--- src/rtl/pipelined_instruction_decoder_pkg.sv ---
// Shared decode definitions: opcodes, function/mux encodings and the control-word layout.
package pipelined_instruction_decoder_pkg;

  localparam int unsigned OPC_W = 7;
  localparam int unsigned FS_W  = 5;

  // Opcode map
  localparam logic [OPC_W-1:0] OP_NOP = 7'b0000000;
  localparam logic [OPC_W-1:0] OP_MOV = 7'b0000010;
  localparam logic [OPC_W-1:0] OP_ADD = 7'b0000101;
  localparam logic [OPC_W-1:0] OP_ADI = 7'b1100101;
  localparam logic [OPC_W-1:0] OP_AND = 7'b0001000;
  localparam logic [OPC_W-1:0] OP_OR  = 7'b0001010;
  localparam logic [OPC_W-1:0] OP_XOR = 7'b0001100;
  localparam logic [OPC_W-1:0] OP_LD  = 7'b0100001;
  localparam logic [OPC_W-1:0] OP_ST  = 7'b0100000;
  localparam logic [OPC_W-1:0] OP_BZ  = 7'b1000000;
  localparam logic [OPC_W-1:0] OP_JMP = 7'b1100000;

  // Function-unit selects
  localparam logic [FS_W-1:0] FS_MOVA = 5'b00000;
  localparam logic [FS_W-1:0] FS_ADD  = 5'b00010;
  localparam logic [FS_W-1:0] FS_AND  = 5'b01000;
  localparam logic [FS_W-1:0] FS_OR   = 5'b01010;
  localparam logic [FS_W-1:0] FS_XOR  = 5'b01100;

  // Result-mux and branch selects
  localparam logic [1:0] MD_FU   = 2'b00;
  localparam logic [1:0] MD_MEM  = 2'b01;
  localparam logic [1:0] BS_NONE = 2'b00;
  localparam logic [1:0] BS_ZERO = 2'b01;
  localparam logic [1:0] BS_JUMP = 2'b11;

  typedef struct packed {
    logic            rw;
    logic [1:0]      md;
    logic [1:0]      bs;
    logic            ps;
    logic            mw;
    logic [FS_W-1:0] fs;
    logic            ma;
    logic            mb;
    logic            cs;
  } ctrl_t;

  localparam int unsigned CTRL_W = $bits(ctrl_t);

  // A drained word must not write, store or branch; the other fields are left alone.
  function automatic ctrl_t drain_ctrl(input ctrl_t c);
    ctrl_t r;
    r    = c;
    r.rw = 1'b0;
    r.mw = 1'b0;
    r.bs = BS_NONE;
    r.ps = 1'b0;
    return r;
  endfunction

endpackage

--- src/rtl/pipelined_instruction_decoder_if.sv ---
// Decoder bus: upstream (IR/fetch) handshake, downstream (execute) handshake and control word.
//  slave  : the decoder side
//  master : the fetch/execute environment side
interface pipelined_instruction_decoder_if #(
  parameter int unsigned INSTR_W = 32,
  parameter int unsigned REG_AW  = 5
) ();

  logic               IN_VALID;
  logic               IN_READY;
  logic [INSTR_W-1:0] IR_instruction;
  logic               FLUSH;
  logic               OUT_VALID;
  logic               OUT_READY;
  logic               RW;
  logic               MW;
  logic               PS;
  logic               MA;
  logic               MB;
  logic               CS;
  logic [1:0]         MD;
  logic [1:0]         BS;
  logic [4:0]         FS;
  logic [REG_AW-1:0]  DA;
  logic [REG_AW-1:0]  AA;
  logic [REG_AW-1:0]  BA;
  logic               ILLEGAL;
  logic               STALL;

  modport slave (
    input  IN_VALID, IR_instruction, FLUSH, OUT_READY,
    output IN_READY, OUT_VALID, RW, MW, PS, MA, MB, CS, MD, BS, FS,
           DA, AA, BA, ILLEGAL, STALL
  );

  modport master (
    output IN_VALID, IR_instruction, FLUSH, OUT_READY,
    input  IN_READY, OUT_VALID, RW, MW, PS, MA, MB, CS, MD, BS, FS,
           DA, AA, BA, ILLEGAL, STALL
  );

endinterface

--- src/rtl/pipelined_instruction_decoder_decode_rom.sv ---
// Combinational opcode -> control-word table with an illegal-opcode flag.
//  opcode_i  : instruction opcode
//  ctrl_o    : decoded control bits (NOP for unknown opcodes)
//  illegal_o : opcode not present in the table
module pipelined_instruction_decoder_decode_rom
  import pipelined_instruction_decoder_pkg::*;
(
  input  logic [OPC_W-1:0] opcode_i,
  output ctrl_t            ctrl_o,
  output logic             illegal_o
);

  always_comb begin
    ctrl_o    = '0;
    illegal_o = 1'b0;
    unique case (opcode_i)
      OP_NOP: ;
      OP_MOV: begin ctrl_o.rw = 1'b1; ctrl_o.fs = FS_MOVA; end
      OP_ADD: begin ctrl_o.rw = 1'b1; ctrl_o.fs = FS_ADD;  end
      OP_ADI: begin ctrl_o.rw = 1'b1; ctrl_o.fs = FS_ADD; ctrl_o.mb = 1'b1; end
      OP_AND: begin ctrl_o.rw = 1'b1; ctrl_o.fs = FS_AND;  end
      OP_OR:  begin ctrl_o.rw = 1'b1; ctrl_o.fs = FS_OR;   end
      OP_XOR: begin ctrl_o.rw = 1'b1; ctrl_o.fs = FS_XOR;  end
      OP_LD:  begin ctrl_o.rw = 1'b1; ctrl_o.md = MD_MEM;  end
      OP_ST:  begin ctrl_o.mw = 1'b1; end
      OP_BZ:  begin ctrl_o.bs = BS_ZERO; ctrl_o.mb = 1'b1; ctrl_o.cs = 1'b1; end
      OP_JMP: begin ctrl_o.bs = BS_JUMP; ctrl_o.mb = 1'b1; ctrl_o.cs = 1'b1; end
      default: illegal_o = 1'b1;
    endcase
  end

endmodule

--- src/rtl/pipelined_instruction_decoder.sv ---
// Decode stage: registers the control word behind valid/ready, tracks in-flight register
// writers in a shift-register scoreboard and holds issue on read-after-write hazards.
//  CLK, RESET_N : clock, asynchronous active-low reset
//  bus (slave)  : IN_VALID/IN_READY/IR_instruction from fetch, FLUSH,
//                 OUT_VALID/OUT_READY and the control word to execute, ILLEGAL, STALL
module pipelined_instruction_decoder
  import pipelined_instruction_decoder_pkg::*;
#(
  parameter int unsigned INSTR_W   = 32,
  parameter int unsigned OPCODE_W  = 7,
  parameter int unsigned REG_AW    = 5,
  parameter int unsigned HAZ_DEPTH = 2,
  parameter bit          R0_ZERO   = 1'b1
) (
  input logic                      CLK,
  input logic                      RESET_N,
  pipelined_instruction_decoder_if.slave bus
);

  // Field positions below the opcode: DA, AA, BA, then unused low bits
  localparam int unsigned DA_LSB = INSTR_W - OPCODE_W - REG_AW;
  localparam int unsigned AA_LSB = DA_LSB - REG_AW;
  localparam int unsigned BA_LSB = AA_LSB - REG_AW;

  logic [OPC_W-1:0]  opcode;
  logic [REG_AW-1:0] in_da;
  logic [REG_AW-1:0] in_aa;
  logic [REG_AW-1:0] in_ba;
  logic [BA_LSB-1:0] unused_ir_bits;

  assign opcode         = OPC_W'(bus.IR_instruction[INSTR_W-1 -: OPCODE_W]);
  assign in_da          = bus.IR_instruction[DA_LSB +: REG_AW];
  assign in_aa          = bus.IR_instruction[AA_LSB +: REG_AW];
  assign in_ba          = bus.IR_instruction[BA_LSB +: REG_AW];
  assign unused_ir_bits = bus.IR_instruction[BA_LSB-1:0];

  ctrl_t rom_ctrl;
  logic  rom_illegal;

  pipelined_instruction_decoder_decode_rom u_rom (
    .opcode_i  (opcode),
    .ctrl_o    (rom_ctrl),
    .illegal_o (rom_illegal)
  );

  // Output register
  ctrl_t             ctrl_q, ctrl_d;
  logic [REG_AW-1:0] da_q, da_d;
  logic [REG_AW-1:0] aa_q, aa_d;
  logic [REG_AW-1:0] ba_q, ba_d;
  logic              ill_q, ill_d;
  logic              ov_q, ov_d;

  // Scoreboard of recently issued writers
  logic [HAZ_DEPTH-1:0] sb_wr_q, sb_wr_d;
  logic [REG_AW-1:0]    sb_da_q [HAZ_DEPTH];
  logic [REG_AW-1:0]    sb_da_d [HAZ_DEPTH];

  logic aa_rd, ba_rd, src_hit, hazard, in_ready, fire_in;

  // Hazard detection: compare the sources the incoming word actually reads against
  // the held writer and every live scoreboard entry.
  always_comb begin
    aa_rd   = !rom_ctrl.ma;
    ba_rd   = !rom_ctrl.mb && (rom_ctrl.mw || rom_ctrl.rw || (rom_ctrl.bs != BS_NONE));
    src_hit = 1'b0;
    if (R0_ZERO) begin
      if (in_aa == '0) aa_rd = 1'b0;
      if (in_ba == '0) ba_rd = 1'b0;
    end
    if (ov_q && ctrl_q.rw) begin
      src_hit = src_hit | (aa_rd && (in_aa == da_q)) | (ba_rd && (in_ba == da_q));
    end
    for (int i = 0; i < int'(HAZ_DEPTH); i++) begin
      if (sb_wr_q[i]) begin
        src_hit = src_hit | (aa_rd && (in_aa == sb_da_q[i])) | (ba_rd && (in_ba == sb_da_q[i]));
      end
    end
    hazard = bus.IN_VALID && src_hit;
  end

  assign in_ready     = !bus.FLUSH && !hazard && (!ov_q || bus.OUT_READY);
  assign fire_in      = bus.IN_VALID && in_ready;
  assign bus.IN_READY = in_ready;
  assign bus.STALL    = hazard;

  // Output-register next state: flush, then load, then drain, else hold.
  always_comb begin
    ctrl_d = ctrl_q;
    da_d   = da_q;
    aa_d   = aa_q;
    ba_d   = ba_q;
    ill_d  = ill_q;
    ov_d   = ov_q;
    if (bus.FLUSH) begin
      ov_d   = 1'b0;
      ill_d  = 1'b0;
      ctrl_d = drain_ctrl(ctrl_q);
    end else if (fire_in) begin
      ov_d   = 1'b1;
      ill_d  = rom_illegal;
      ctrl_d = rom_ctrl;
      da_d   = in_da;
      aa_d   = in_aa;
      ba_d   = in_ba;
    end else if (ov_q && bus.OUT_READY) begin
      ov_d   = 1'b0;
      ctrl_d = drain_ctrl(ctrl_q);
    end
  end

  // Scoreboard shift: entry 0 captures the writer leaving this cycle.
  always_comb begin
    sb_wr_d    = sb_wr_q;
    sb_da_d    = sb_da_q;
    sb_wr_d[0] = ov_q && bus.OUT_READY && ctrl_q.rw;
    sb_da_d[0] = da_q;
    for (int i = 1; i < int'(HAZ_DEPTH); i++) begin
      sb_wr_d[i] = sb_wr_q[i-1];
      sb_da_d[i] = sb_da_q[i-1];
    end
  end

  always_ff @(posedge CLK or negedge RESET_N) begin
    if (!RESET_N) begin
      ctrl_q  <= '0;
      da_q    <= '0;
      aa_q    <= '0;
      ba_q    <= '0;
      ill_q   <= 1'b0;
      ov_q    <= 1'b0;
      sb_wr_q <= '0;
      for (int i = 0; i < int'(HAZ_DEPTH); i++) sb_da_q[i] <= '0;
    end else begin
      ctrl_q  <= ctrl_d;
      da_q    <= da_d;
      aa_q    <= aa_d;
      ba_q    <= ba_d;
      ill_q   <= ill_d;
      ov_q    <= ov_d;
      sb_wr_q <= sb_wr_d;
      for (int i = 0; i < int'(HAZ_DEPTH); i++) sb_da_q[i] <= sb_da_d[i];
    end
  end

  assign bus.OUT_VALID = ov_q;
  assign bus.RW        = ctrl_q.rw;
  assign bus.MD        = ctrl_q.md;
  assign bus.BS        = ctrl_q.bs;
  assign bus.PS        = ctrl_q.ps;
  assign bus.MW        = ctrl_q.mw;
  assign bus.FS        = ctrl_q.fs;
  assign bus.MA        = ctrl_q.ma;
  assign bus.MB        = ctrl_q.mb;
  assign bus.CS        = ctrl_q.cs;
  assign bus.DA        = da_q;
  assign bus.AA        = aa_q;
  assign bus.BA        = ba_q;
  assign bus.ILLEGAL   = ill_q;

endmodule
--- src/flat_wrapper.sv ---
// flat-port wrapper written by rule: the top's interface ports become plain ports
module pipelined_instruction_decoder_flat import pipelined_instruction_decoder_pkg::*;
#(
  parameter int unsigned INSTR_W   = 32,
  parameter int unsigned OPCODE_W  = 7,
  parameter int unsigned REG_AW    = 5,
  parameter int unsigned HAZ_DEPTH = 2,
  parameter bit          R0_ZERO   = 1'b1
)
  (CLK, RESET_N, bus_IN_VALID, bus_IR_instruction, bus_FLUSH, bus_OUT_READY, bus_IN_READY, bus_OUT_VALID, bus_RW, bus_MW, bus_PS, bus_MA, bus_MB, bus_CS, bus_MD, bus_BS, bus_FS, bus_DA, bus_AA, bus_BA, bus_ILLEGAL, bus_STALL);
  pipelined_instruction_decoder_if #(.INSTR_W(INSTR_W), .REG_AW(REG_AW)) bus_i ();
  input logic CLK;
  input logic RESET_N;
  input wire logic [$bits(bus_i.IN_VALID)-1:0] bus_IN_VALID;
  input wire logic [$bits(bus_i.IR_instruction)-1:0] bus_IR_instruction;
  input wire logic [$bits(bus_i.FLUSH)-1:0] bus_FLUSH;
  input wire logic [$bits(bus_i.OUT_READY)-1:0] bus_OUT_READY;
  output wire logic [$bits(bus_i.IN_READY)-1:0] bus_IN_READY;
  output wire logic [$bits(bus_i.OUT_VALID)-1:0] bus_OUT_VALID;
  output wire logic [$bits(bus_i.RW)-1:0] bus_RW;
  output wire logic [$bits(bus_i.MW)-1:0] bus_MW;
  output wire logic [$bits(bus_i.PS)-1:0] bus_PS;
  output wire logic [$bits(bus_i.MA)-1:0] bus_MA;
  output wire logic [$bits(bus_i.MB)-1:0] bus_MB;
  output wire logic [$bits(bus_i.CS)-1:0] bus_CS;
  output wire logic [$bits(bus_i.MD)-1:0] bus_MD;
  output wire logic [$bits(bus_i.BS)-1:0] bus_BS;
  output wire logic [$bits(bus_i.FS)-1:0] bus_FS;
  output wire logic [$bits(bus_i.DA)-1:0] bus_DA;
  output wire logic [$bits(bus_i.AA)-1:0] bus_AA;
  output wire logic [$bits(bus_i.BA)-1:0] bus_BA;
  output wire logic [$bits(bus_i.ILLEGAL)-1:0] bus_ILLEGAL;
  output wire logic [$bits(bus_i.STALL)-1:0] bus_STALL;
  assign bus_i.IN_VALID = bus_IN_VALID;
  assign bus_i.IR_instruction = bus_IR_instruction;
  assign bus_i.FLUSH = bus_FLUSH;
  assign bus_i.OUT_READY = bus_OUT_READY;
  assign bus_IN_READY = bus_i.IN_READY;
  assign bus_OUT_VALID = bus_i.OUT_VALID;
  assign bus_RW = bus_i.RW;
  assign bus_MW = bus_i.MW;
  assign bus_PS = bus_i.PS;
  assign bus_MA = bus_i.MA;
  assign bus_MB = bus_i.MB;
  assign bus_CS = bus_i.CS;
  assign bus_MD = bus_i.MD;
  assign bus_BS = bus_i.BS;
  assign bus_FS = bus_i.FS;
  assign bus_DA = bus_i.DA;
  assign bus_AA = bus_i.AA;
  assign bus_BA = bus_i.BA;
  assign bus_ILLEGAL = bus_i.ILLEGAL;
  assign bus_STALL = bus_i.STALL;
  pipelined_instruction_decoder #(.INSTR_W(INSTR_W), .OPCODE_W(OPCODE_W), .REG_AW(REG_AW), .HAZ_DEPTH(HAZ_DEPTH), .R0_ZERO(R0_ZERO)) u_core (.CLK(CLK), .RESET_N(RESET_N), .bus(bus_i));
endmodule
--- config.mk ---
export PLATFORM = asap7
export DESIGN_NAME = pipelined_instruction_decoder_flat
export DESIGN_NICKNAME = d
export VERILOG_FILES = /design/src/rtl/pipelined_instruction_decoder_pkg.sv /design/src/rtl/pipelined_instruction_decoder_if.sv /design/src/rtl/pipelined_instruction_decoder_decode_rom.sv /design/src/rtl/pipelined_instruction_decoder.sv /design/src/flat_wrapper.sv
export SDC_FILE = /design/constraint.sdc
export NUM_CORES = 1
export LEC_CHECK = 0
export BUFFER_PORTS_ARGS = -buffer_cell BUFx4_ASAP7_75t_R
export CORE_MARGIN = 2
export CORE_UTILIZATION = 45
export CORNER = WC
export CTS_CLUSTER_SIZE = 30
export DETAILED_ROUTE_END_ITERATION = 7
export GPL_ROUTABILITY_DRIVEN = 0
export PLACE_DENSITY = 0.82
export SLEW_MARGIN = 20
export SYNTH_ARGS = -nofsm -noshare
export SYNTH_HDL_FRONTEND = slang
export SYNTH_SLANG_ARGS = --single-unit
--- constraint.sdc ---
# times in ps, capacitances in fF
create_clock -name CLK -period 460 [get_ports CLK]
set_input_delay 46 -clock CLK [delete_from_list [all_inputs] [get_ports CLK]]
set_output_delay 46 -clock CLK [all_outputs]
set_load 3 [all_outputs]
=== Word level (Yosys, flattened, before mapping) ===
Cells that the tools add are included.

* Word-level logic and storage cells: 93
* Output and inout bits: 34
* Register bits after elaboration: 44
* Input port bits: 37

* Bitwise logic cells: 6
* Reduce and logical (&&, ||, !) cells: 33
* Equal/unequal tests: 16
* Multiplexer cells: 21

{| class="wikitable"
|+ Operators by type and width
! cell !! number
|-
| 15-bit two-way mux || 3
|-
| 5-bit == test || 6
|-
| 7-bit by 4-bit == test with 1-bit output, second input constant || 3
|-
| 7-bit == test, second input constant || 3
|-
| 1-bit two-way mux || 16
|-
| 4-bit one-hot mux with 4 select lines || 1
|-
| 7-bit by 6-bit == test with 1-bit output, second input constant || 2
|-
| 1-bit logical AND || 14
|-
| 11-bit OR reduction || 1
|-
| 5-bit zero test || 2
|-
| 7-bit by 2-bit == test with 1-bit output, second input constant || 1
|-
| 7-bit by 3-bit == test with 1-bit output, second input constant || 1
|-
| 7-bit zero test || 1
|-
| 7-bit OR reduction || 1
|-
| 1-bit OR || 5
|-
| 1-bit zero test || 4
|-
| 2-bit one-hot mux with 2 select lines || 1
|-
| 2-bit nonzero test || 2
|-
| 2-bit OR reduction || 2
|-
| 1-bit logical OR || 3
|-
| 3-bit nonzero test || 1
|-
| 3-bit OR reduction || 1
|-
| 2-bit AND reduction || 1
|-
| 1-bit inverter || 1
|}

=== Logic depth before layout (Yosys ltp) ===
Gate-level depths: netlist (run 1).

* Depth in word-level cells: 23
* Mapped depth: 9
* Depth with buffers taken out: 7

=== By module ===
From an unflattened synthesis (run 1), not the netlist that was laid out.

* Cell total of the unflattened synthesis: 267
* Area, all modules: 37.923 sq um

{| class="wikitable"
|+ Modules (own cells, without submodules)
! module !! seq. area each (sq um) !! instances !! area an instance (sq um) !! cells each
|-
| pipelined_instruction_decoder || 16.680 || 1 || 34.219 || 227
|-
| pipelined_instruction_decoder_decode_rom || 0.000 || 1 || 3.703 || 40
|}

=== Least setup slack after synthesis (run 1) ===
OpenSTA, ideal clock, no wires.

* Kind: register to output
* Start: register u_core.da_q[1], in the netlist u_core.bus.DA[1]
* End: output bus_IN_READY
* Data required time: 414.0 ps
* Cell stages (with the launch flop): 10
* Path slack: -74.7 ps
* Buffers on the path: 2
* Arrival: 488.7 ps
* Path through: DFFASRHQNx1 -> XNOR2x2 -> OR4x1 -> OR4x1 -> AO21x1 -> OA21x2 -> BUFx12f -> BUFx12f -> AOI21x1 -> NOR3x2

* Word-level cells in the longest chain between the ends: 14
* Elaborated cells on any way between the ends: 16
* Classes of those cells: 2 x eq/ne; 3 x mux; 5 x bitwise; 6 x reduce/logical

{| class="wikitable"
|+ RTL lines
! item !! line !! RTL
|-
| start: declaration || pipelined_instruction_decoder.sv:48 || <nowiki>logic [REG_AW-1:0] da_q, da_d;</nowiki>
|-
| start signal: assignment || pipelined_instruction_decoder.sv:127 || <nowiki>da_q <= '0;</nowiki>
|-
| start signal: assignment || pipelined_instruction_decoder.sv:136 || <nowiki>da_q <= da_d;</nowiki>
|-
| 5-bit == test || pipelined_instruction_decoder.sv:72 || <nowiki>src_hit = src_hit | (aa_rd && (in_aa == da_q)) | (ba_rd && (in_ba == da_q));</nowiki>
|-
| 1-bit logical AND || pipelined_instruction_decoder.sv:72 ||
|-
| 1-bit OR * || pipelined_instruction_decoder.sv:72 ||
|-
| 1-bit two-way mux * || pipelined_instruction_decoder.sv:71 || <nowiki>if (ov_q && ctrl_q.rw) begin</nowiki>
|-
| 1-bit OR (2 in series) || pipelined_instruction_decoder.sv:76 || <nowiki>src_hit = src_hit | (aa_rd && (in_aa == sb_da_q[i])) | (ba_rd && (in_ba == sb_da_q[i]));</nowiki>
|-
| 1-bit two-way mux * || pipelined_instruction_decoder.sv:75 || <nowiki>if (sb_wr_q[i]) begin</nowiki>
|-
| 1-bit OR (2 in series) || pipelined_instruction_decoder.sv:76 ||
|-
| 1-bit two-way mux * || pipelined_instruction_decoder.sv:75 ||
|-
| 1-bit logical AND * || pipelined_instruction_decoder.sv:79 || <nowiki>hazard = bus.IN_VALID && src_hit;</nowiki>
|-
| net bus_STALL || flat_wrapper.sv:33 || <nowiki>output wire logic [$bits(bus_i.STALL)-1:0] bus_STALL;</nowiki>
|-
| 1-bit zero test * || pipelined_instruction_decoder.sv:82 || <nowiki>assign in_ready = !bus.FLUSH && !hazard && (!ov_q || bus.OUT_READY);</nowiki>
|-
| 1-bit logical AND * (2 in series) || pipelined_instruction_decoder.sv:82 ||
|-
| end: declaration || flat_wrapper.sv:18 || <nowiki>output wire logic [$bits(bus_i.IN_READY)-1:0] bus_IN_READY;</nowiki>
|}

Mark *: on every way through the listed nets, which the timed path passes. The rest lies on a longest branch.

=== Final worst setup path (run 1) ===
* Start: register u_core.da_q[1], in the netlist u_core.bus.DA[1]
* End: output bus_IN_READY

* Word-level cells in the longest chain between the ends: 14
* Elaborated cells on any way between the ends: 16
* Classes of those cells: 2 x eq/ne; 3 x mux; 5 x bitwise; 6 x reduce/logical

{| class="wikitable"
|+ RTL lines
! item !! line
|-
| 5-bit == test || pipelined_instruction_decoder.sv:72
|-
| 1-bit logical AND || pipelined_instruction_decoder.sv:72
|-
| 1-bit OR * || pipelined_instruction_decoder.sv:72
|-
| 1-bit two-way mux * || pipelined_instruction_decoder.sv:71
|-
| 1-bit OR (2 in series) || pipelined_instruction_decoder.sv:76
|-
| 1-bit two-way mux * || pipelined_instruction_decoder.sv:75
|-
| 1-bit OR (2 in series) || pipelined_instruction_decoder.sv:76
|-
| 1-bit two-way mux * || pipelined_instruction_decoder.sv:75
|-
| 1-bit logical AND * || pipelined_instruction_decoder.sv:79
|-
| 1-bit zero test * || pipelined_instruction_decoder.sv:82
|-
| 1-bit logical AND * (2 in series) || pipelined_instruction_decoder.sv:82
|}

Every way passes the cells marked *; elsewhere a longest branch is shown, timed or not.

==> impl_metrics.toml, run 1 <==
[die]
start_util_pct = 47.4
die-area_sq_um = 163
die_w_um = 12.8
core-area_sq_um = 72.8
ios = 71
rows = 31
die_y_um = 12.8

[yosys]
ys_seq_area_share_pct = 42.8
synth_cells = 243
synth_cell_types = 29
yosys_warnings = 1
netlist_area_sq_um = 34.5
postSynthAreaPerCell_sq_um = 0.142
ys_ff_latch = 39

[sta]
min_period_over_period_pct = 128
setup_ws_ps = -131
grt_setup_unrepaired = "true"
tns_ps = -2235
setup_violations = 29
skew_ps = 11.0
finalWorstPathRequiredPeriod_ps = 591
fmax_ghz = 1.69
finalHoldViolCount = 0
worst_pin_slew_ps = 142
relSlewSlack_pct = 55.5
slew_viol_final = 0

[critical_path]
cp-end-kind = "primary output"
critPathMaxStageDelay_ps = 110
path_cells = "XNOR2x2 > OR4x1 > OR4x1 > AO21x1 > OA21x2 > AOI21x1 > NOR3x2 > BUFx6f"
critPathMaxFanout = 3
worstSetupPathType = "reg2out"
crit_required_ps = 414
start_kind = "flop"
crit_top_cell = "OR4x1"
arrival_ps = 545
crit_slowest_cell = "DFFASRHQNx1"

[global_routing]
grt_pass1_wl_um = 1290
track_usage_pct = 6.07
grt_max_degree = 40
grt_pass1_vias = 2639
grt.overflow.total = 0

[finish]
area_growth_pct = 38.4
diodes = 0
final_cells = 450
drive_gt1_share_pct = 44.1
fin_nets = 424

[route]
ant_nets = 0
vias_per_cell = 6.02
vias = 2708
drtIter0Drc = 61
drcViolationCount = 0
wl_per_cell_um = 1.80
drt-total-wl_um = 812
dr.pass1.iters = 3

[clocking]
cts_root_buf = "BUFx2"
cts_buffer_depth = 2
cts_tree = "done"
path_clk_slew_ps = 60
clkSinkCount = 39
clk_latency_ps = 82
clock_tree.htree_level_count = 2
numCtsBuffers = 5

[pwr]
ir_worst_vdd_v = 0.00117
p_leak_uw = 0.514
power.density_mw_per_mm2 = 4200
totalPowerFinal_uw = 201

[run]
maxCapViolations = 0

[placement]
port_buffers = 55
dp_hpwl_um = 674
placedCellCount = 436

[run_status]
status = "finished with violations"
violations = "setup timing"

[min_path]
hold_path.class = "in2async"
[where the power goes]
| group | switching [uW] | internal (uW) | total, uW |
|---|---|---|---|
| Sequential | 6.75 | 72.5 | 79.3 |
| Clock | 25.7 | 11.8 | 37.6 |
| Combinational | 35.8 | 47.7 | 84.0 |
[layer usage]
layer	GRT usage, %	share of wire (%)	wire [um]	up-vias
M1	-	-	-	1039
M2	12.4	34	277	1433
M3	12.2	48	390	193
M4	2.34	12	94	43
M5	2.70	6.2	50	0
M6	0	0	0	0
M7	0	0	0	-
[flip-flops by register name, indices dropped and copies added, names as in the netlist, 2 cells and up]
name            cells
u_core.sb_wr_q      2
u_core.bus.DA       5
u_core.bus.AA       5
u_core.bus.FS       3
u_core.sb_da_d      5
u_core.bus.BS       2
u_core.sb_da_q      5
u_core.bus.BA       5
[stage by stage]
step                hold slack, ps  setup slack, ps  util [%]  area, sq um
detailed placement            84.3            -55.3      63.4         46.1
floorplan                     17.8            -68.2         -         36.4
global placement              83.8            -47.1      63.4         46.1
finish                        3.64             -131      65.7         47.8
CTS                           4.08             -136      65.7         47.8
global route                  3.99             -148      65.7         47.8
[synth_stat cells, drive strengths merged]
cell type	n	share of area (%)
INV	41	5.2
DFFASRHQN	39	43
XNOR2	30	14
AO21	27	6.9
AND3	20	5.1
BUF	19	5.6
OR4	13	3.8
NOR2	7	1.8
OR2	7	1.8
AOI21	6	2.0
OA21	6	1.8
OR5	6	2.0
NAND2	5	1.4
AND4	4	1.2
OR3	3	0.76
OAI21	2	0.68
AND5	1	0.34
AO22	1	0.38
NOR3	1	0.84
OA211	1	0.34
OA31	1	0.63
OA33	1	0.42
TIEHI	1	0.13
TIELO	1	0.13
[path summary, 6_finish.rpt]
path,start,endpoint,slack [ps],cells after the start
min reg2reg,u_core.bus.FS[3],u_core.bus.FS[3],82,1
max reg2reg,u_core.bus.DA[1],u_core.bus.AA[2],-87,9
max,u_core.bus.DA[1],bus_IN_READY,-131,8
max in group asynchronous,RESET_N,u_core.bus.FS[2],407,2
min in group CLK,bus_IR_instruction[20],u_core.bus.DA[0],11,3
min,RESET_N,u_core.sb_da_d[2],4,2
[cells in the final DEF, fill, tap and decap left out, drive strengths merged]
cell type / netlist / final
AO22: 1 / 1
AOI21: 6 / 6
NOR3: 1 / 1
OA21: 6 / 6
OR4: 13 / 13
AND3: 20 / 20
INV: 41 / 43
OA33: 1 / 1
OA31: 1 / 1
TIELO: 1 / 5
TIEHI: 1 / 39
XNOR2: 30 / 30
AO21: 27 / 27
AND5: 1 / 1
OR5: 6 / 6
NAND2: 5 / 5
AND4: 4 / 4
BUF: 19 / 120
OA211: 1 / 1
NOR2: 7 / 7
OR2: 7 / 7
OR3: 3 / 3
DFFASRHQN: 39 / 39
OAI21: 2 / 2
[critical path, delay by kind of cell, from the launching register on]
family	cells	cell delay (ps)
xor+xnor	1	61
compound gates	3	111
simple gates	3	145
flops	1	110
buf+inv	1	34
[cells by family after synthesis]
group / share of synthesized area [%]
other: 0.253
DFF: 42.8
and+or+nand+nor: 19.0
AOI/OAI and AO/OA: 13.1
xor gates and xnor gates: 13.9
buffers and inverters: 10.8
[final cells by class]
| cell class | count | area [sq um] |
|---|---|---|
| sequential | 39 | 14.8 |
| clock inverter | 2 | 0.146 |
| tie | 44 | 1.92 |
| timing repair buffer | 114 | 11.0 |
| tap | 62 | 1.81 |
| fill | 378 | 25.0 |
| multi-input combinational | 142 | 15.9 |
| inverter | 41 | 1.79 |
| clock buffer | 6 | 0.437 |
[timing repair]
| action | in CTS | in global routing |
|---|---|---|
| hold endpoints to repair | 40 | 0 |
| setup buffers | 4 | 0 |
| cloned | 1 | 0 |
| pin swaps | 16 | 7 |
| hold buffers | 2 | 0 |
| resized for setup | 18 | 1 |
| endpoints found under the setup margin | 29 | 29 |
No activity file was read; power rests on OpenSTA's default activity.
==> run 2, diff against run 1 <==
--- a/config.mk
+++ b/config.mk
@@ -13,6 +13,7 @@
 export DETAILED_ROUTE_END_ITERATION = 7
 export GPL_ROUTABILITY_DRIVEN = 0
 export PLACE_DENSITY = 0.82
+export RECOVER_POWER = 100
 export SLEW_MARGIN = 20
 export SYNTH_ARGS = -nofsm -noshare
 export SYNTH_HDL_FRONTEND = slang
==> run 2 against run 1 <==
  * The flow still finishes with violations (setup timing)
  * Register-to-register slack barely moved
  * Critical path depth did not move
  * Via count barely moved
  * Sequential share of layout area barely moved
  * Flip-flop and latch count did not move
  * Global-route usage did not move
  * Power barely moved
  * Die area did not move
  * Critical path type unchanged
  * Core utilization barely moved
  * Combinational power barely moved
  * First-iteration DRC count rose by 15%
  * Largest power group unchanged
==> impl_metrics.toml, run 2 (synthesis gave the netlist of run 1 again) <==
[run_status]
status = "finished with violations"
violations = "setup timing"

[pwr]
switching_share_pct = 34.0
power_frac_clock_pct = 18.7
seqPwrFrac_pct = 39.5
power.density_mw_per_mm2 = 4210
combPwrFrac_pct = 41.8
p_leak_uw = 0.513
ir_worst_vdd_v = 0.00117
p_int_uw = 132
power_switching_uw = 68.3
totalPowerFinal_uw = 201

[finish]
design_area_sq_um = 47.7
drive_gt1_share_pct = 44.1
mostFrequentLayoutCells = "53 x BUFx4, 49 x BUFx2, 41 x INVx1"
final_cells = 450
area_growth_pct = 38.3
fin_nets = 424
fin_util_pct = 65.6
diodes = 0
layout_commonest_cell = "BUFx4"

[critical_path]
worstSetupPathType = "reg2out"
r2r_slack_ps = -88
crit_required_ps = 414
critPathMaxFanout = 3
critPathBufInv = 1
r2r-end = "u_core.bus.AA[2]"
rr_worst_depth = 9
critPathMaxStageDelay_ps = 110
cp-end-kind = "primary output"
path_cells = "XNOR2x2 > OR4x1 > OR4x1 > AO21x1 > OA21x2 > AOI21x1 > NOR3x2 > BUFx6f"
r2r_start = "u_core.bus.DA[1]"
arrival_ps = 545
crit_slowest_cell = "DFFASRHQNx1"
critPathTopFamily = "simple AND/OR/NAND/NOR gates"
cp.depth = 8
start_kind = "flop"
startpoint = "u_core.bus.DA[1]"
crit_top_cell = "OR4x1"
endpoint = "bus_IN_READY"

[sta]
finalHoldViolCount = 0
fmax_ghz = 1.69
setup_violations = 29
setup_ws_ps = -131
grt_setup_unrepaired = "true"
skew_ps = 10.8
min_period_over_period_pct = 128
relSlewSlack_pct = 19.8
finalWorstPathRequiredPeriod_ps = 591
worst_pin_slew_ps = 257
slew_viol_final = 0

[global_routing]
grt.overflow.total = 0
grt_max_degree = 40
grt_pass1_wl_um = 1290
grt_pass1_vias = 2639
track_usage_pct = 6.07

[run]
maxCapViolations = 0

[route]
drcViolationCount = 0
drt-total-wl_um = 813
wl_per_cell_um = 1.81
vias_per_cell = 6.02
drtIter0Drc = 70
ant_nets = 0
dr.pass1.iters = 3
vias = 2707

[clocking]
clock_tree.htree_level_count = 2
cts_tree = "done"
cts_buffer_depth = 2
cts_root_buf = "BUFx2"
path_clk_slew_ps = 59
clk_latency_ps = 81
numCtsBuffers = 5
clkSinkCount = 39

[die]
rows = 31
ios = 71
die_w_um = 12.8
die_y_um = 12.8
die-area_sq_um = 163
start_util_pct = 47.4
core-area_sq_um = 72.8

[placement]
placedCellCount = 436
dp_hpwl_um = 674
pre_cts_ws_ps = -55.3
port_buffers = 55
placed_area_sq_um = 46.1

[min_path]
hold_path.class = "in2reg"
-- run 2: cell types whose count changed in the layout (fill, tap and decap cells not counted) --
| cell | change |
|---|---|
| BUFx2 | +1 |
| BUFx4 | -1 |
-- run 2: power groups by stage --
stage | logic, uW | registers [uW] | clock network, uW
floorplan | 50.9 | 80.9 | 0
global placement | 81.2 | 81.1 | 0
detailed placement | 82.1 | 81.4 | 0
CTS | 84.4 | 79.5 | 38.0
global route | 88.0 | 80.1 | 40.1
finish | 83.9 | 79.4 | 37.6
-- run 2: how the worst min path moves through the flow --
| stage | start | to | cells past startpoint |
|---|---|---|---|
| finish | bus_IR_instruction[20] | u_core.bus.DA[0] | 3 |
| floorplan | RESET_N | u_core.bus.AA[0] | 0 |
| detailed placement | RESET_N | u_core.sb_da_q[2] | 1 |
| CTS | RESET_N | u_core.sb_da_d[2] | 2 |
| global placement | RESET_N | u_core.bus.AA[3] | 1 |
| global route | bus_IR_instruction[20] | u_core.bus.DA[0] | 3 |
-- run 2: through the flow --
stage          hold WS (ps)  TNS, ps
3_5_place_dp           84.3    -1150
3_3_place_gp           83.8     -921
2_1_floorplan          17.8     -932
6_report               12.6    -2251
5_1_grt                7.47    -2558
4_1_cts                4.08    -2429
-- run 2: repair_timing --
| action | in CTS | in global routing |
|---|---|---|
| setup buffers | 4 | 0 |
| gates resized for setup | 18 | 1 |
| hold buffers | 2 | 0 |
| pin swaps | 16 | 7 |
| hold endpoints to repair | 40 | 0 |
| gates cloned | 1 | 0 |
| endpoints found under the setup margin | 29 | 29 |
-- run 2: routing by layer --
layer | routed length, um | part of all wire, % | vias to the layer above | track usage [%]
M1 | - | - | 1039 | -
M2 | 279 | 34 | 1445 | 12.4
M3 | 394 | 48 | 181 | 12.2
M4 | 88 | 11 | 42 | 2.34
M5 | 51 | 6.3 | 0 | 2.70
M6 | 0 | 0 | 0 | 0
M7 | 0 | 0 | - | 0
-- run 2: worst min-delay path, stage by stage --
cell and delay [ps]:
BUFx4 34, AND3x1 22, AO21x1 26
-- run 2: layout make-up --
class	count	area [sq um]
clock buffers	6	0.437
flip-flops and latches	39	14.8
well taps	62	1.81
inverters	41	1.79
clock inverters	2	0.146
multi-input cells	142	15.9
tie cells	44	1.92
fillers	378	25.0
repair buffers	114	10.9
==> run 3, diff against run 2 <==
--- a/config.mk
+++ b/config.mk
@@ -5,14 +5,14 @@
 export SDC_FILE = /design/constraint.sdc
 export NUM_CORES = 1
 export LEC_CHECK = 0
-export BUFFER_PORTS_ARGS = -buffer_cell BUFx4_ASAP7_75t_R
 export CORE_MARGIN = 2
 export CORE_UTILIZATION = 45
 export CORNER = WC
 export CTS_CLUSTER_SIZE = 30
 export DETAILED_ROUTE_END_ITERATION = 7
+export DONT_BUFFER_PORTS = 1
 export GPL_ROUTABILITY_DRIVEN = 0
-export PLACE_DENSITY = 0.82
+export PLACE_DENSITY = 0.73
 export RECOVER_POWER = 100
 export SLEW_MARGIN = 20
 export SYNTH_ARGS = -nofsm -noshare
==> run 3 against run 2 <==
  * Cell area decreased by 9.8%
  * Critical endpoint is now bus_STALL
  * Largest cell class unchanged
  * Final cell count is 9.3% lower
  * Clock power is 18% higher
  * Register-to-register slack lost 28 ps
  * The flow still finishes with violations (setup timing)
  * Global-route usage about the same
  * Flip-flop and latch count did not move
==> impl_metrics.toml, run 3 (synthesis gave the netlist of run 1 again) <==
[clocking]
cts_buffer_depth = 2
cts_tree = "done"
clk_latency_ps = 85
numCtsBuffers = 5
cts_root_buf = "BUFx2"
clkSinkCount = 39
clock_tree.htree_level_count = 2
path_clk_slew_ps = 64

[die]
die-area_sq_um = 163
die_y_um = 12.8
ios = 71
die_w_um = 12.8
start_util_pct = 47.4
rows = 31
core-area_sq_um = 72.8

[sta]
min_period_over_period_pct = 125
setup_violations = 29
finalWorstPathRequiredPeriod_ps = 576
setup_ws_ps = -116
worst_pin_slew_ps = 256
fmax_ghz = 1.73
skew_ps = 11.5
relSlewSlack_pct = 20.1
grt_setup_unrepaired = "true"
whs_ps = 4.19
finalHoldViolCount = 0
slew_viol_final = 0

[finish]
area_growth_pct = 24.8
diodes = 0
layout_commonest_cell = "BUFx2"
fillers = 400
drive_gt1_share_pct = 37.3
mostFrequentLayoutCells = "63 x BUFx2, 41 x INVx1, 39 x DFFASRHQNx1, 39 x TIEHIx1, 30 x XNOR2x2"
fin_nets = 382
fin_util_pct = 59.2
design_area_sq_um = 43.1

[min_path]
hold_path.class = "in2reg"
hold_path_startpoint = "bus_IR_instruction[30]"

[pwr]
power_switching_uw = 64.6
power_frac_clock_pct = 23.5
switching_share_pct = 34.4
power.density_mw_per_mm2 = 4360
combPwrFrac_pct = 34.2
p_int_uw = 123
p_leak_uw = 0.414
seqPwrFrac_pct = 42.3
ir_worst_vdd_v = 0.00124
totalPowerFinal_uw = 188

[critical_path]
start_kind = "flop"
critPathMaxStageDelay_ps = 116
r2r_slack_ps = -116
worstSetupPathType = "reg2out"
critPathMaxFanout = 3
arrival_ps = 530
crit_top_cell = "OR4x1"
rr_worst_depth = 11
path_cells = "XNOR2x2 > OR4x1 > OR4x1 > AO21x1 > OA21x2 > AOI21x1 > BUFx3"
crit_slowest_cell = "DFFASRHQNx1"
cp-end-kind = "primary output"
endpoint = "bus_STALL"
r2r-end = "u_core.bus.BS[1]"
startpoint = "u_core.bus.DA[2]"
crit_required_ps = 414
r2r_start = "u_core.bus.DA[2]"

[route]
vias_per_cell = 6.23
dr.pass1.iters = 3
wl_per_cell_um = 1.98
drtIter0Drc = 59
ant_nets = 0
vias = 2541
m4_length_um = 113
drcViolationCount = 0
wirelength_m2_um = 285
drt-total-wl_um = 809
wl_m3_um = 367

[placement]
port_buffers = 0
placed_area_sq_um = 37.8
pre_cts_ws_ps = -36.4
dp_hpwl_um = 583

[global_routing]
grt.overflow.total = 0
track_usage_pct = 6.05
grt_max_degree = 40
grt_pass1_vias = 2372
grt_pass1_wl_um = 1270

[run]
maxCapViolations = 0

[run_status]
violations = "setup timing"
status = "finished with violations"
## run 3: layer usage
metal / vias to the layer above / global-route usage, % / share of wire (%)
M7: - / 0 / 0
M6: 0 / 0 / 0
M5: 2 / 2.35 / 5.2
M4: 38 / 3.60 / 14
M3: 164 / 11.0 / 45
M2: 1381 / 12.9 / 35
M1: 956 / - / -
## run 3: worst min path at each step
stage,cells after the start,endpoint
after floorplan,0,u_core.bus.AA[0]
after global placement,0,u_core.bus.AA[2]
after detailed placement,0,u_core.bus.AA[2]
after CTS,3,u_core.bus.AA[4]
after global routing,3,u_core.bus.BA[3]
final,4,u_core.bus.MW
## run 3: per-stage QoR
step,TNS (ps),instances
floorplan,-932,285
global placement,-861,347
detailed placement,-942,347
CTS,-2415,402
global route,-3311,408
finish,-2891,408
## run 3: what timing repair did
action,CTS,global route
pin swaps,6,6
endpoints found under the setup margin,29,29
cloned,4,0
endpoints found under the hold margin,60,3
hold buffers,39,3
setup buffers,4,3
## run 3: layout make-up
class                           count  area [sq um]  area share (%)
Clock buffer                        6         0.539            1.25
Clock inverter                      2         0.190           0.440
Inverter                           41          1.79            4.16
Multi-Input combinational cell    142          15.9            37.0
Sequential cell                    39          14.8            34.3
Tap cell                           62          1.81            4.20
Tie cell                           44          1.92            4.47
Timing Repair Buffer               72          6.12            14.2
## run 3: worst max-delay path: cells and delay by family (launching register included)
| family | cells | cell delay, ps |
|---|---|---|
| compound gates | 3 | 107 |
| flops | 1 | 116 |
| buf+inv | 1 | 43 |
| simple gates | 2 | 116 |
| xor+xnor | 1 | 63 |
## run 3: power groups by stage
stage          sequential (uW)  clock (uW)  combinational [uW]
6_report                  79.5        44.2                64.3
5_1_grt                   80.3        46.4                68.1
4_1_cts                   79.5        44.6                64.6
3_5_place_dp              81.4           0                56.2
3_3_place_gp              81.1           0                55.6
2_1_floorplan             80.9           0                50.9
